**src/rtl/serial_word_collector.sv**
```systemverilog
// serial_word_collector: reassembles start/data/stop serial frames into words on a valid/ready output.
// Define PARITY_CHECK_EN to insert an even-parity bit between the data bits and the stop bit.
module serial_word_collector #(
  parameter int WIDTH     = 4,
  parameter bit MSB_FIRST = 0
) (
  input  logic             clk,
  input  logic             rst,
  input  logic             s_din,
  input  logic             s_din_vld,
  output logic [WIDTH-1:0] dout,
  output logic             dout_vld,
  input  logic             dout_rdy,
  output logic             frame_err,
  output logic             overrun
);
  localparam int CW = $clog2(WIDTH + 1);
`ifdef PARITY_CHECK_EN
  typedef enum logic [1:0] {IDLE, DATA, PARITY, STOP} state_t;
`else
  typedef enum logic [1:0] {IDLE, DATA, STOP} state_t;
`endif
  state_t state, next;
  logic [CW-1:0] cnt;
  logic [WIDTH-1:0] sh;
  logic last, done, good;
  assign last = cnt == CW'(WIDTH - 1);
  assign done = s_din_vld && state == STOP;
`ifdef PARITY_CHECK_EN
  logic par_err;
  assign good = s_din && !par_err;
`else
  assign good = s_din;
`endif
  always_ff @(posedge clk or negedge rst)
    if (!rst) state <= IDLE;
    else state <= next;
  always_comb begin
    next = state;
    if (s_din_vld)
      case (state)
        IDLE:    next = s_din ? IDLE : DATA;
`ifdef PARITY_CHECK_EN
        DATA:    next = last ? PARITY : DATA;
        PARITY:  next = STOP;
`else
        DATA:    next = last ? STOP : DATA;
`endif
        default: next = IDLE;
      endcase
  end
  always_ff @(posedge clk or negedge rst)
    if (!rst) begin
      cnt       <= '0;
      sh        <= '0;
      dout      <= '0;
      dout_vld  <= 1'b0;
      frame_err <= 1'b0;
      overrun   <= 1'b0;
`ifdef PARITY_CHECK_EN
      par_err   <= 1'b0;
`endif
    end else begin
      if (s_din_vld && state == IDLE && !s_din) cnt <= '0;
      if (s_din_vld && state == DATA) begin
        sh  <= MSB_FIRST ? {sh[WIDTH-2:0], s_din} : {s_din, sh[WIDTH-1:1]};
        cnt <= cnt + 1'b1;
      end
`ifdef PARITY_CHECK_EN
      if (s_din_vld && state == IDLE && !s_din) par_err <= 1'b0;
      if (s_din_vld && state == PARITY) par_err <= s_din ^ (^sh);
`endif
      // a word accepted in the same cycle frees the slot for the new one
      if (done && good && (!dout_vld || dout_rdy)) begin
        dout     <= sh;
        dout_vld <= 1'b1;
      end else if (dout_vld && dout_rdy) dout_vld <= 1'b0;
      overrun   <= done && good && dout_vld && !dout_rdy;
      frame_err <= done && !good;
    end
endmodule

```
**config.mk**
```make
export PLATFORM = asap7
export DESIGN_NAME = serial_word_collector
export DESIGN_NICKNAME = d
export VERILOG_FILES = /design/src/rtl/serial_word_collector.sv
export SDC_FILE = /design/constraint.sdc
export NUM_CORES = 1
export LEC_CHECK = 0
export BUFFER_PORTS_ARGS = -buffer_cell BUFx4_ASAP7_75t_R
export CAP_MARGIN = 20
export CORE_MARGIN = 1
export CORE_UTILIZATION = 37
export CORNER = TC
export DETAILED_ROUTE_END_ITERATION = 10
export PLACE_DENSITY = 0.63
export SKIP_CTS_REPAIR_TIMING = 1
export SYNTH_ARGS = -nofsm -noshare
export SYNTH_HDL_FRONTEND = slang
export SYNTH_SLANG_ARGS = --single-unit
```
**constraint.sdc**
```tcl
# times in ps, capacitances in fF
create_clock -name clk -period 190 [get_ports clk]
set_input_delay 28.5 -clock clk [delete_from_list [all_inputs] [get_ports clk]]
set_output_delay 28.5 -clock clk [all_outputs]
set_load 5 [all_outputs]
```
**asap7_excerpts/config.mk**
```make
# Excerpt of asap7/config.mk
# The design's config.mk overrides what is set with ?=.
export DONT_USE_CELLS          = *x1p*_ASAP7* *xp*_ASAP7*
export DONT_USE_CELLS          += SDF* ICG*
export MIN_ROUTING_LAYER       ?= M2
export MIN_CLK_ROUTING_LAYER   ?= M4
export MAX_ROUTING_LAYER       ?= M7
```
**asap7_excerpts/tech.lef**
```lef
# Excerpt of asap7/lef/asap7_tech_1x_201209.lef
LAYER M2
  TYPE ROUTING ;
  DIRECTION HORIZONTAL ;
  WIDTH 0.018 ;
  PITCH 0.045 0.036 ;
END M2
LAYER M3
  TYPE ROUTING ;
  DIRECTION VERTICAL ;
  PITCH 0.036 ;
  WIDTH 0.018 ;
END M3
LAYER M4
  TYPE ROUTING ;
  DIRECTION HORIZONTAL ;
  PITCH 0.048 ;
  WIDTH 0.024 ;
END M4
LAYER M5
  TYPE ROUTING ;
  DIRECTION VERTICAL ;
  PITCH 0.048 ;
  WIDTH 0.024 ;
END M5
LAYER M6
  TYPE ROUTING ;
  DIRECTION HORIZONTAL ;
  PITCH 0.064 ;
  WIDTH 0.032 ;
END M6
LAYER M7
  TYPE ROUTING ;
  DIRECTION VERTICAL ;
  PITCH 0.064 ;
  WIDTH 0.032 ;
  TYPE ROUTING ;
  DIRECTION VERTICAL ;
END M7
# Excerpt of asap7/lef/asap7sc7p5t_28_R_1x_220121a.lef
SITE asap7sc7p5t
  CLASS CORE ;
  SIZE 0.054 BY 0.270 ;
END asap7sc7p5t
```
**asap7_excerpts/setRC.tcl**
```tcl
# Excerpt of asap7/setRC.tcl
# kohm/um and fF/um, for estimates until the routed wires are extracted.
set_layer_rc -layer M2 -resistance 4.62311E-02 -capacitance 1.84542E-01
set_layer_rc -layer M3 -resistance 3.63251E-02 -capacitance 1.53955E-01
set_layer_rc -layer M4 -resistance 2.03083E-02 -capacitance 1.89434E-01
set_layer_rc -layer M5 -resistance 1.93005E-02 -capacitance 1.71593E-01
set_layer_rc -layer M6 -resistance 1.18619E-02 -capacitance 1.76146E-01
set_layer_rc -layer M7 -resistance 1.25311E-02 -capacitance 1.47030E-01
set_wire_rc -signal -resistance 3.23151E-02 -capacitance 1.73323E-01
set_wire_rc -clock -resistance 5.13971E-02 -capacitance 1.44549E-01
```
**asap7_excerpts/cells.lib**
```liberty
/* Parts of the Liberty data used for synthesis and timing (excerpt, values as in the source).
   Cells: for some kinds of gate, the type with the most total area after synthesis of run 1. Some
   cells of the worst setup path after layout of run 1 are included. Some of that path's arcs have
   their delay table, in full. Where several tables fit an arc's edges, the slowest sets its delay;
   tables that set no delay on this path are left out. The other tables are samples, cut to their
   first index points. All files have the units and conditions of the first. Everything else is left
   out. */
/* asap7/lib/NLDM/asap7sc7p5t_AO_RVT_TT_nldm_211120.lib.gz */
library (asap7sc7p5t_AO_RVT_TT_nldm_211120) {
  delay_model : table_lookup;
  capacitive_load_unit (1,ff);
  leakage_power_unit : "1pW";
  time_unit : "1ps";
  voltage_unit : "1V";
  input_threshold_pct_fall : 50;
  input_threshold_pct_rise : 50;
  nom_temperature : 25;
  nom_voltage : 0.7;
  output_threshold_pct_fall : 50;
  output_threshold_pct_rise : 50;
  slew_lower_threshold_pct_fall : 10;
  slew_lower_threshold_pct_rise : 10;
  slew_upper_threshold_pct_fall : 90;
  slew_upper_threshold_pct_rise : 90;
  operating_conditions (PVT_0P7V_25C) {
    process : 1;
    temperature : 25;
    voltage : 0.7;
  }
  lu_table_template (delay_template_7x7_x1) {
    variable_1 : input_net_transition;
    variable_2 : total_output_net_capacitance;
  }
  cell (AOI21x1_ASAP7_75t_R) {
    area : 0.11664;
    leakage_power () {
      value : 126.959;
    }
    pin (Y) {
      direction : output;
      function : "(!A1 * !B) + (!A2 * !B)";
      timing () {
        related_pin : "B";
        timing_sense : negative_unate;
        timing_type : combinational;
        when : "(A1 * !A2)";
        cell_rise (delay_template_7x7_x1) {
          index_1 ("5, 10, 20, 40, 80, 160, 320");
          index_2 ("0.36, 0.72, 1.44, 2.88, 5.76, 11.52, 23.04");
          values ( \
            "8.80199, 10.2761, 13.1697, 18.8431, 30.0584, 52.3643, 96.8933", \
            "10.3047, 11.7541, 14.7002, 20.4118, 31.6265, 53.9589, 98.4339", \
            "13.0771, 14.8806, 17.9231, 23.5692, 34.8207, 57.2122, 101.641", \
            "16.8376, 19.17, 23.2923, 30.0869, 41.5055, 63.7484, 108.211", \
            "21.7051, 24.8988, 30.3837, 39.5375, 54.1464, 77.5279, 121.396", \
            "28.1571, 32.4026, 39.7459, 52.1511, 71.3536, 102.296, 149.052", \
            "36.7224, 42.3474, 52.0501, 68.4358, 94.4841, 135.466, 197.9" \
          );
        }
      }
    }
    pin (A1) {
      direction : input;
      capacitance : 1.11252;
      rise_capacitance : 1.09883;
      fall_capacitance : 1.11252;
    }
    pin (A2) {
      direction : input;
      capacitance : 0.963289;
      rise_capacitance : 0.963289;
      fall_capacitance : 0.962465;
    }
    pin (B) {
      direction : input;
      capacitance : 1.13437;
      rise_capacitance : 1.13437;
      fall_capacitance : 1.1324;
    }
  }
}
/* asap7/lib/NLDM/asap7sc7p5t_INVBUF_RVT_TT_nldm_220122.lib.gz */
library (asap7sc7p5t_INVBUF_RVT_TT_nldm_211120) {
  cell (INVx1_ASAP7_75t_R) {
    area : 0.04374;
    leakage_power () {
      value : 51.1588;
    }
    pin (Y) {
      direction : output;
      function : "!A";
    }
    pin (A) {
      direction : input;
      capacitance : 0.619928;
      rise_capacitance : 0.619928;
      fall_capacitance : 0.619647;
    }
  }
}
/* asap7/lib/NLDM/asap7sc7p5t_SEQ_RVT_TT_nldm_220123.lib */
library (asap7sc7p5t_SEQ_RVT_TT_nldm_220123) {
  power_lut_template (passive_power_template_7x1) {
    variable_1 : input_transition_time;
  }
  cell (DFFASRHQNx1_ASAP7_75t_R) {
    area : 0.37908;
    leakage_power () {
      value : 288.555;
    }
    pin (QN) {
      direction : output;
      function : "IQN";
    }
    pin (CLK) {
      direction : input;
      capacitance : 0.462899;
      rise_capacitance : 0.462899;
      fall_capacitance : 0.461096;
      internal_power () {
        when : "(!D * !RESETN * !SETN * !QN)";
        rise_power (passive_power_template_7x1) {
          index_1 ("5, 10");
          values ( \
            "0.267014, 0.264108" \
          );
        }
      }
    }
    pin (D) {
      direction : input;
      capacitance : 0.561679;
      rise_capacitance : 0.561679;
      fall_capacitance : 0.558755;
    }
    pin (RESETN) {
      direction : input;
      capacitance : 0.73979;
      rise_capacitance : 0.73979;
      fall_capacitance : 0.737324;
    }
    pin (SETN) {
      direction : input;
      capacitance : 1.07945;
      rise_capacitance : 1.07724;
      fall_capacitance : 1.07945;
    }
    ff (IQN,IQNN) {
      clear : "!SETN";
      clocked_on : "CLK";
      next_state : "!D";
      preset : "!RESETN";
    }
  }
}
/* asap7/lib/NLDM/asap7sc7p5t_SIMPLE_RVT_TT_nldm_211120.lib.gz */
library (asap7sc7p5t_SIMPLE_RVT_TT_nldm_211120) {
  lu_table_template (delay_template_7x7_x1) {
    variable_1 : input_net_transition;
    variable_2 : total_output_net_capacitance;
  }
  cell (AND2x2_ASAP7_75t_R) {
    area : 0.08748;
    leakage_power () {
      value : 149.786;
    }
    pin (Y) {
      direction : output;
      function : "(A * B)";
    }
    pin (A) {
      direction : input;
      capacitance : 0.483326;
      rise_capacitance : 0.483326;
      fall_capacitance : 0.470103;
    }
    pin (B) {
      direction : input;
      capacitance : 0.526322;
      rise_capacitance : 0.526025;
      fall_capacitance : 0.526322;
    }
  }
  cell (NAND2x1_ASAP7_75t_R) {
    area : 0.08748;
    pin (Y) {
      direction : output;
      function : "(!A) + (!B)";
      timing () {
        related_pin : "B";
        timing_sense : negative_unate;
        timing_type : combinational;
        cell_rise (delay_template_7x7_x1) {
          index_1 ("5, 10, 20, 40, 80, 160, 320");
          index_2 ("0.72, 1.44, 2.88, 5.76, 11.52, 23.04, 46.08");
          values ( \
            "8.419, 11.4826, 17.3441, 28.825, 51.5979, 97.0323, 187.847", \
            "10.162, 13.1686, 19.0423, 30.5922, 53.3917, 98.8044, 189.635", \
            "13.3084, 16.7799, 22.6515, 34.1504, 57.0868, 102.469, 193.251", \
            "17.7759, 22.5123, 29.8862, 41.8162, 64.6018, 110.272, 200.694", \
            "24.1527, 30.6965, 40.686, 55.8825, 79.3889, 124.63, 215.237", \
            "33.4962, 42.2914, 56.0224, 77.1194, 108.249, 155.287, 246.146", \
            "47.5216, 58.9688, 78.0247, 106.629, 149.89, 212.137, 307.112" \
          );
        }
      }
    }
    pin (A) {
      direction : input;
      capacitance : 0.990183;
      rise_capacitance : 0.990183;
      fall_capacitance : 0.953971;
    }
    pin (B) {
      direction : input;
      capacitance : 0.990331;
      rise_capacitance : 0.988843;
      fall_capacitance : 0.990331;
    }
  }
  cell (NOR2x1_ASAP7_75t_R) {
    area : 0.08748;
    leakage_power () {
      value : 82.0628;
    }
    pin (Y) {
      direction : output;
      function : "(!A * !B)";
      timing () {
        related_pin : "B";
        timing_sense : negative_unate;
        timing_type : combinational;
        cell_fall (delay_template_7x7_x1) {
          index_1 ("5, 10, 20, 40, 80, 160, 320");
          index_2 ("0.72, 1.44, 2.88, 5.76, 11.52, 23.04, 46.08");
          values ( \
            "7.43746, 9.9339, 14.7059, 24.0768, 42.7838, 80.1094, 154.764", \
            "9.06089, 11.5417, 16.4448, 25.7787, 44.5342, 81.8424, 156.466", \
            "11.6821, 14.8341, 19.867, 29.299, 48.0189, 85.2409, 159.968", \
            "15.2783, 19.5744, 26.2043, 36.3938, 55.0684, 92.5107, 166.811", \
            "20.1884, 25.9605, 35.1044, 48.7026, 69.7167, 107.044, 181.205", \
            "26.9752, 34.8514, 47.2917, 66.0905, 94.0984, 135.964, 210.14", \
            "36.3657, 47.0843, 63.6853, 89.4632, 127.108, 184.665, 268.804" \
          );
        }
      }
    }
    pin (A) {
      direction : input;
      capacitance : 1.00136;
      rise_capacitance : 0.963743;
      fall_capacitance : 1.00136;
    }
    pin (B) {
      direction : input;
      capacitance : 1.01718;
      rise_capacitance : 1.01718;
      fall_capacitance : 1.01471;
    }
  }
}
```
**Cells and area after synthesis of run 1, for the excerpt's cell types**

Instances and area:

| library cell | count | total area (µm²) |
|---|---|---|
| DFFASRHQNx1 | 16 | 6.065 |
| AOI21x1 | 8 | 0.933 |
| AND2x2 | 8 | 0.700 |
| INVx1 | 12 | 0.525 |
| NOR2x1 | 5 | 0.437 |
| NAND2x1 | 4 | 0.350 |
| other types (12) | 20 | 2.100 |
| total | 73 | 11.110 |

**Slew, load and delay along the final worst setup path of run 1**

Extracted parasitics: loads include the wires, and delays are computed at the effective capacitance, not at the whole load.

- Kind: register -> register
- Clock arrival at the launching flip-flop: 42.0 ps

Arcs:

| library cell | arc | edge in and out | input wire delay (ps) | input slew (ps) | fanout | output load (fF) | arc delay (ps) |
|---|---|---|---|---|---|---|---|
| DFFASRHQNx1 | CLK->QN | rise->fall | 0.0 | 26.2 | 4 | 3.28 | 75.8 |
| NAND2x1 | B->Y | fall->rise | 0.2 | 41.4 | 4 | 3.39 | 32.3 |
| NOR2x1 | B->Y | rise->fall | 0.2 | 39.5 | 5 | 3.47 | 28.0 |
| AND2x2 | B->Y | fall->fall | 0.2 | 32.5 | 1 | 1.20 | 27.9 |
| AOI21x1 | B->Y | fall->rise | 0.1 | 10.0 | 1 | 0.74 | 11.8 |

- Data arrival time: 218.6 ps
- Data required time: 214.9 ps
- Setup slack: -3.7 ps

==> impl_metrics.ini, run 1 <==
[setup_path]
regToRegSetupSlack_ps = -4
crit_required_ps = 215
critPathMaxFanout = 5
critical_path_arrival_ps = 219
cp-end-kind = flip-flop
criticalPathCategory = flip-flop to flip-flop
reg2regPathDepth = 4
start_kind = flip-flop

[yosys]
yosys_warnings = 1
yosys.area_share.simple = 0.2165
synth_comb_area_leader = simple AND/OR/NAND/NOR gates
syn_area_per_cell_um2 = 0.1522
synth_compound_area_frac = 0.1732
ys_seq_area_frac = 0.5459
synth-xor-area-share = 0
synth_seq_cells = 16
synthDistinctLibCells = 18
syn_inst = 73
yosys.area_share.adder = 0
synth_area_um2 = 11.11

[status]
status = complete, but fails checks
violations = negative setup slack

[job]
timing.max_cap.violations = 0

[power_and_ir_drop]
ir_worst_vdd_uv = 9093
static-leakage-power_nw = 11.42
powerDensity_nw_per_um2 = 26950

[sta]
finalMaxSlewViolations = 0
setup_slack_ps = -3.698
rsz0062_at_grt = true
hold_violations = 0
clock_skew_ps = 2.885
period_share = 1.019
tightest_slew_ps = 52.12
max_slew_margin = 0.8371
fin_crit_ps = 193.7
fmax_mhz = 5163
finalSetupViolCount = 8

[floorplan]
die_h_um = 7.479
start_util = 0.4011
rows = 19
coreArea_um2 = 27.70
ios = 12
die_w_um = 7.479
die_area_um2 = 55.94

[route]
ant_nets = 0
drt_pass1_iterations = 2
drt_iter0_drc = 20
post-route-drc-count = 0
vias_per_cell = 4.780
wl_um = 170
drt-wirelength-per-cell_um = 1.133
vias = 717

[clocking]
cts_buffers = 3
cts_sinks = 16
clk_path_buf_depth = 2
clock_latency_ps = 42
clk_pin_slew_ps = 26
cts_root_buffer = BUFx2
htree_levels = 1
tritoncts = built

[final_layout]
fin_nets = 119
layout-drive-gt1-share = 0.3661
num-fill-cells = 149
post-route-util = 0.5447
area_growth_pct = 35.83
final_area_um2 = 15.09
layout_common_cells = 16 x DFFASRHQNx1, 16 x TIEHIx1, 11 x INVx1, 10 x BUFx4
antenna_cells = 0

[placed_design]
dp_hpwl_um = 130.6
placed_area_um2 = 14.38
gp_congestion = 0.4582
io_buffers = 11

[global_route]
grt_pass1_vias = 685
track_usage = 0.03958
grt.overflow.total = 0
grt_pass1_wl_um = 294
grt_start_max_net_pins = 17

[min_path]
hp-class = input port to async pin
[stage by stage]
step                      total power [mW]  hold slack, ps  setup TNS (ps)  std cells  setup WS (ps)
after floorplan                     0.3172           7.337          -22.11         88         -6.243
after global placement              0.3568           37.05          -31.79        142         -7.394
after detailed placement            0.3588           36.71          -38.92        142         -9.182
after CTS                           0.4023          -14.98          -56.06        145         -9.354
after global routing                0.4217           11.19          -75.94        150         -9.072
final                               0.4067           13.11          -17.50        150         -3.698
[path summary, 6_finish.rpt]
| kind | start | to |
|---|---|---|
| min | rst | sh[0]$_DFFE_PN0P_ |
| min reg2reg | sh[0]$_DFFE_PN0P_ | dout[0]$_DFFE_PN0P_ |
| max in group asynchronous | rst | cnt[2]$_DFFE_PN0P_ |
| max | state[1]$_DFFE_PN0P_ | sh[1]$_DFFE_PN0P_ |
| max reg2reg | state[1]$_DFFE_PN0P_ | sh[1]$_DFFE_PN0P_ |
| min in group clk | s_din | frame_err$_DFF_PN0_ |
[per-layer routing]
metal	part of all wire	wire, um	vias up	GRT usage
M6	0	0	0	0
M4	0.041	7	9	0.01159
M1	-	-	295	-
M3	0.47	80	27	0.07414
M2	0.44	74	386	0.08822
M7	0	0	-	0
M5	0.035	6	0	0.02069
[critical path: stages (launching register included)]
cell,delay [ps]
DFFASRHQNx1,76
NAND2x1,32
NOR2x1,28
AND2x2,28
AOI21x1,12
[cells in the mapped netlist, drive strengths merged]
cell       number  share of area
OR2             2          0.018
OA21            2          0.018
OR3             4          0.031
OAI22           2          0.026
AO21            4          0.031
NAND2           5          0.045
DFFASRHQN      16           0.55
OR4             1         0.0092
OA22            1          0.013
AND2            8          0.063
TIEHI           1         0.0039
BUF             1          0.013
NOR2            5          0.039
AND4            1          0.010
AOI21           8          0.084
INV            12          0.047
[cell type report]
| class | count | area, um^2 | share of cell area |
|---|---|---|---|
| Tie cell | 16 | 0.6998 | 0.04638 |
| Sequential cell | 16 | 6.065 | 0.4019 |
| Inverter | 12 | 0.5395 | 0.03575 |
| Timing Repair Buffer | 22 | 2.129 | 0.1411 |
| Clock buffer | 3 | 0.2187 | 0.01449 |
| Multi-Input combinational cell | 43 | 4.330 | 0.2870 |
| Tap cell | 38 | 1.108 | 0.07343 |
[state kept, by name, summed over array words and instances (netlist names)]
register   cells
state          2
cnt            3
dout_vld       1
overrun        1
dout           4
sh             4
frame_err      1
[cells by family after synthesis]
logic type,after synthesis
buf+inv,13
compound gates,17
other cells,1
simple gates,26
flops,16
[where the power goes]
part / internal (mW) / total, mW / switching, mW / leakage, nW
clock: 0.0164 / 0.0449 / 0.0285 / 0.205
combinational: 0.0929 / 0.180 / 0.0871 / 8.37
sequential: 0.144 / 0.182 / 0.0378 / 2.84
No activity file was read; power rests on OpenSTA's default activity.
==> run 2: changes to the inputs <==
--- a/config.mk
+++ b/config.mk
@@ -5,6 +5,7 @@
 export SDC_FILE = /design/constraint.sdc
 export NUM_CORES = 1
 export LEC_CHECK = 0
+export ABC_AREA = 1
 export BUFFER_PORTS_ARGS = -buffer_cell BUFx4_ASAP7_75t_R
 export CAP_MARGIN = 20
 export CORE_MARGIN = 1
==> constraint.sdc (replaced) <==
# times in ps, capacitances in fF
create_clock -name clk -period 190 [get_ports clk]
set_input_delay 19 -clock clk [delete_from_list [all_inputs] [get_ports clk]]
set_output_delay 19 -clock clk [all_outputs]
set_load 5 [all_outputs]
==> impl_metrics.ini, run 2 <==
[status]
status = complete, but fails checks
violations = negative setup slack

[setup_path]
crit_chain = NAND2x2 > INVx2 > NAND2x2 > OAI21x1 > NAND2x2
crit_required_ps = 217
worst_path_max_delay_cell = DFFASRHQNx1
worst-path-buf-inv = 1
slowest_delay_ps = 83
criticalPathCategory = flip-flop to flip-flop
start_kind = flip-flop
crit_path_frequent_cell = NAND2x2
critical_path_arrival_ps = 225
critPathMaxFanout = 6
regToRegSetupSlack_ps = -8
crit_family = flip-flops
cp-end-kind = flip-flop

[yosys]
synth_seq_cells = 16
synth_area_leaders = DFFASRHQNx1 48%, NAND2x2 10%, OAI21x1 9.2%
ys_seq_area_frac = 0.4771
synth_common_cells = 16 x DFFASRHQNx1, 15 x INVx1, 10 x OAI21x1
synth_top_area_frac = 0.4771
synth_area_leader_cell = DFFASRHQNx1
yosys_warnings = 1
synth.most_common_cell = DFFASRHQNx1
ys.flop_type = DFFASRHQNx1
async_flop_share = 1.000
syn_inst = 81
syn_area_per_cell_um2 = 0.1570
synth_area_um2 = 12.71
synthDistinctLibCells = 18

[power_and_ir_drop]
switching_power_uw = 173.4
ir_worst_vdd_uv = 11410
pwr-share-clk = 0.154
switching_share = 0.4063
static-leakage-power_nw = 12.84
p_seq_frac = 0.355
powerDensity_nw_per_um2 = 24190
pwr-share-comb = 0.491
p_int_uw = 253.4
p_total_uw = 426.8

[global_route]
grt_start_max_net_pins = 17
grt.overflow.total = 0
grt_pass1_wl_um = 323
grt_pass1_vias = 769
track_usage = 0.04226

[placed_design]
gp_congestion = 0.4576
dp_hpwl_um = 153.1
pre_cts_ws_ps = -9.476
dp_cells = 159
io_buffers = 11

[min_path]
hp-class = input port to flip-flop

[final_layout]
num-fill-cells = 175
area_growth_pct = 38.76
top_regs = dout (4), sh (4), cnt (3)
post-route-util = 0.5335
layout-drive-gt1-share = 0.4141
seqCellArea_um2 = 6.065
fin_nets = 134
antenna_cells = 0
final_cells = 170
multi_input_comb_area_um2 = 5.774
layout_common_cells = 16 x DFFASRHQNx1, 16 x TIEHIx1, 14 x INVx1, 13 x BUFx3, 11 x NAND2x2

[floorplan]
rows = 21
die_w_um = 7.861
ios = 12
start_util = 0.3845
coreArea_um2 = 33.07
die_area_um2 = 61.80
die_h_um = 7.861

[route]
route.m4.wl_um = 10
wl_m2_um = 70
drt_iter0_drc = 2
vias = 790
drt_pass1_iterations = 2
drt-wirelength-per-cell_um = 1.135
ant_nets = 0
wl_m3_um = 105
wl_um = 193
vias_per_cell = 4.647
post-route-drc-count = 0

[sta]
fin_crit_ps = 197.8
max_slew_margin = 0.7799
period_share = 1.041
rsz0062_at_grt = true
finalMaxSlewViolations = 0
hold_violations = 0
hold_slack_ps = 3.153
finalSetupViolCount = 4
setup_slack_ps = -7.766
tightest_slew_ps = 70.44
fmax_mhz = 5056
clock_skew_ps = 3.522

[clocking]
cts_sinks = 16
clk_path_buf_depth = 2
cts_buffers = 3
cts_root_buffer = BUFx2
clock_latency_ps = 44
htree_levels = 1
tritoncts = built
clk_pin_slew_ps = 30

[job]
timing.max_cap.violations = 0
==> run 2: cell types whose count changed after synthesis, moves of 4 or more <==
| cell | before | now |
|---|---|---|
| AND2x2 | 8 | 0 |
| NAND3x1 | 0 | 4 |
| OR3x1 | 4 | 0 |
| AOI21x1 | 8 | 1 |
| NAND2x2 | 1 | 9 |
| OAI21x1 | 0 | 10 |
==> run 2: worst reg2reg max path, stage by stage, from the launching register on <==
cell and delay (ps):
DFFASRHQNx1 83, NAND2x2 30, INVx2 13, NAND2x2 23, OAI21x1 19, NAND2x2 14
==> run 2: area by class of cell <==
| cell class | count | share of cell area |
|---|---|---|
| inverters | 18 | 0.04793 |
| clock buffers | 4 | 0.02231 |
| multi-input cells | 46 | 0.3273 |
| repair buffers | 28 | 0.1496 |
| well taps | 42 | 0.06942 |
| flip-flops and latches | 16 | 0.3438 |
| tie cells | 16 | 0.03967 |
==> run 2: kinds of logic (layout without fill, tap and decap cells) <==
kind of cell,count (synthesis),in the layout,synth area share
AOI/OAI and AO/OA,14,14,0.1307
xor gates and xnor gates,2,2,0.02523
buffers and inverters,19,50,0.08601
DFF,16,16,0.4771
other,1,16,0.003440
and+or+nand+nor,29,30,0.2775
==> run 2: power groups by stage <==
stage	clock, mW	combinational (mW)	sequential (mW)
global placement	0	0.198	0.153
global route	0.0696	0.220	0.154
CTS	0.0671	0.200	0.151
floorplan	0	0.147	0.156
finish	0.0659	0.210	0.151
detailed placement	0	0.200	0.154
==> run 2: metal layers <==
layer  up-vias  GRT usage  part of all wire
M1         322          -                 -
M2         434    0.09010              0.36
M3          27    0.08564              0.54
M4           7    0.01319             0.052
M5           0    0.01873             0.031
M6           0          0                 0
M7           -          0                 0
==> run 2: per-stage QoR <==
step / TNS (ps) / area, um^2
floorplan: -0.5745 / 13.37
global placement: -37.96 / 16.48
detailed placement: -53.38 / 16.48
CTS: -62.01 / 16.87
global route: -47.96 / 17.64
finish: -27.18 / 17.64
==> run 2: final timing paths <==
kind                                       from                  end  cells past startpoint
setup / recovery           state[0]$_DFFE_PN0P_  dout[0]$_DFFE_PN0P_                      5
hold / removal                            s_din    sh[3]$_DFFE_PN0P_                      3
max in group asynchronous                   rst    sh[2]$_DFFE_PN0P_                      3
hold reg to reg               sh[1]$_DFFE_PN0P_    sh[0]$_DFFE_PN0P_                      1
setup reg to reg           state[0]$_DFFE_PN0P_  dout[0]$_DFFE_PN0P_                      5
min in group asynchronous                   rst   cnt[1]$_DFFE_PN0P_                      3
==> run 3: changes to the inputs <==
--- a/config.mk
+++ b/config.mk
@@ -12,7 +12,7 @@
 export CORE_UTILIZATION = 37
 export CORNER = TC
 export DETAILED_ROUTE_END_ITERATION = 10
-export PLACE_DENSITY = 0.63
+export PLACE_DENSITY = 0.61
 export SKIP_CTS_REPAIR_TIMING = 1
 export SYNTH_ARGS = -nofsm -noshare
 export SYNTH_HDL_FRONTEND = slang
==> constraint.sdc (replaced) <==
# times in ps, capacitances in fF
create_clock -name clk -period 196 [get_ports clk]
set_input_delay 19.6 -clock clk [delete_from_list [all_inputs] [get_ports clk]]
set_output_delay 19.6 -clock clk [all_outputs]
set_load 5 [all_outputs]
==> impl_metrics.ini, run 3 (synthesis gave the netlist of run 2 again) <==
[min_path]
hp-class = input port to flip-flop

[setup_path]
regToRegSetupSlack_ps = 0.5
critical_path_arrival_ps = 223
slowest_delay_ps = 83
reg2regPathDepth = 5
start_kind = flip-flop
crit_chain = NAND2x2 > INVx2 > NAND2x2 > OAI21x1 > NAND2x2
critPathCapture = dout[0]$_DFFE_PN0P_
r2r_start = state[0]$_DFFE_PN0P_
cp-startpoint = state[0]$_DFFE_PN0P_
critPathMaxFanout = 6
worst_path_max_delay_cell = DFFASRHQNx1
r2r_end = dout[0]$_DFFE_PN0P_
crit_path_frequent_cell = NAND2x2
cp-end-kind = flip-flop
criticalPathCategory = flip-flop to flip-flop
crit_required_ps = 223

[power_and_ir_drop]
pwr-share-clk = 0.158
ir_worst_vdd_uv = 11080
p_seq_frac = 0.362
switching_power_uw = 163.7
powerDensity_nw_per_um2 = 23540
p_int_uw = 242.0
static-leakage-power_nw = 12.41
switching_share = 0.4034
pwr-share-comb = 0.480

[final_layout]
top_regs = dout (4), sh (4), cnt (3)
post-route-util = 0.5212
num-fill-cells = 201
antenna_cells = 0
multi_input_comb_area_um2 = 5.628
layout_common_cells = 16 x DFFASRHQNx1, 16 x TIEHIx1, 13 x INVx1, 11 x BUFx4
layout-drive-gt1-share = 0.4032
fin_nets = 130
seqCellArea_um2 = 6.065
area_growth_pct = 35.55

[sta]
finalSetupViolCount = 0
setup_slack_ps = 0.5091
finalMaxSlewViolations = 0
tightest_slew_ps = 69.54
fmax_mhz = 5115
rsz0062_at_grt = true
fin_crit_ps = 195.5
clock_skew_ps = 4.010
hold_slack_ps = 2.630
hold_violations = 0
period_share = 0.9974
max_slew_margin = 0.7827

[route]
ant_nets = 0
vias_per_cell = 4.584
drt_pass1_iterations = 3
vias = 761
wl_um = 179
post-route-drc-count = 0
drt_iter0_drc = 6
drt-wirelength-per-cell_um = 1.078

[floorplan]
coreArea_um2 = 33.07
rows = 21
die_w_um = 7.861
start_util = 0.3845
die_h_um = 7.861
die_area_um2 = 61.80
ios = 12

[global_route]
use_m4 = 0.009028
track_usage = 0.03949
m3_usage = 0.07606
grt_pass1_wl_um = 302
busiest_layer = M2
grt.overflow.total = 0
use_m2 = 0.08397
grt_start_max_net_pins = 17
grt_pass1_vias = 727

[clocking]
cts_sinks = 16
cts_root_buffer = BUFx2
cts_buffers = 3
clk_path_buf_depth = 2
clock_latency_ps = 44
htree_levels = 1
clk_pin_slew_ps = 30
tritoncts = built

[placed_design]
gp_congestion = 0.4577
dp_hpwl_um = 142.2
io_buffers = 11
pre_cts_ws_ps = -1.120

[status]
status = completed

[job]
timing.max_cap.violations = 0
run 3: worst min-delay path by stage:
stage	start	cells after the start	slack (ps)	to
2_1_floorplan	rst	0	-2	cnt[0]$_DFFE_PN0P_
3_3_place_gp	rst	1	28	dout[1]$_DFFE_PN0P_
3_5_place_dp	rst	1	28	sh[1]$_DFFE_PN0P_
4_1_cts	rst	1	-26	cnt[1]$_DFFE_PN0P_
5_1_grt	s_din	3	3	sh[3]$_DFFE_PN0P_
6_report	s_din	3	3	sh[3]$_DFFE_PN0P_
run 3: layout make-up:
class,count,share of cell area
flip-flops and latches,16,0.3519
multi-input cells,45,0.3266
repair buffers,25,0.1371
well taps,42,0.07107
inverters,18,0.04992
tie cells,16,0.04061
clock buffers,4,0.02284
run 3: power groups by stage:
stage	Clock, mW	Sequential [mW]	Combinational [mW]
4_1_cts	0.0650	0.147	0.190
3_3_place_gp	0	0.149	0.188
5_1_grt	0.0678	0.148	0.204
6_report	0.0642	0.147	0.195
3_5_place_dp	0	0.150	0.189
2_1_floorplan	0	0.151	0.145
run 3: routing by layer:
metal / vias to the layer above / wire [um]
M3: 18 / 88
M2: 422 / 74
M6: 0 / 0
M1: 313 / -
M4: 8 / 7
M7: - / 0
M5: 0 / 8
run 3: worst max-delay path, delay by kind of cell (launching register included):
family,cells,cell delay (ps)
buf+inv,1,12
compound gates,1,17
simple gates,3,64
flops,1,83
run 3: per-stage QoR:
stage / power [mW] / area, um^2 / setup TNS (ps) / instances
after floorplan: 0.2958 / 13.37 / 0 / 96
after detailed placement: 0.3386 / 16.13 / -2.376 / 155
after CTS: 0.4015 / 16.52 / -9.288 / 159
after global routing: 0.4207 / 17.23 / -10.82 / 166
after global placement: 0.3370 / 16.13 / 0 / 155
final: 0.4056 / 17.23 / 0 / 166
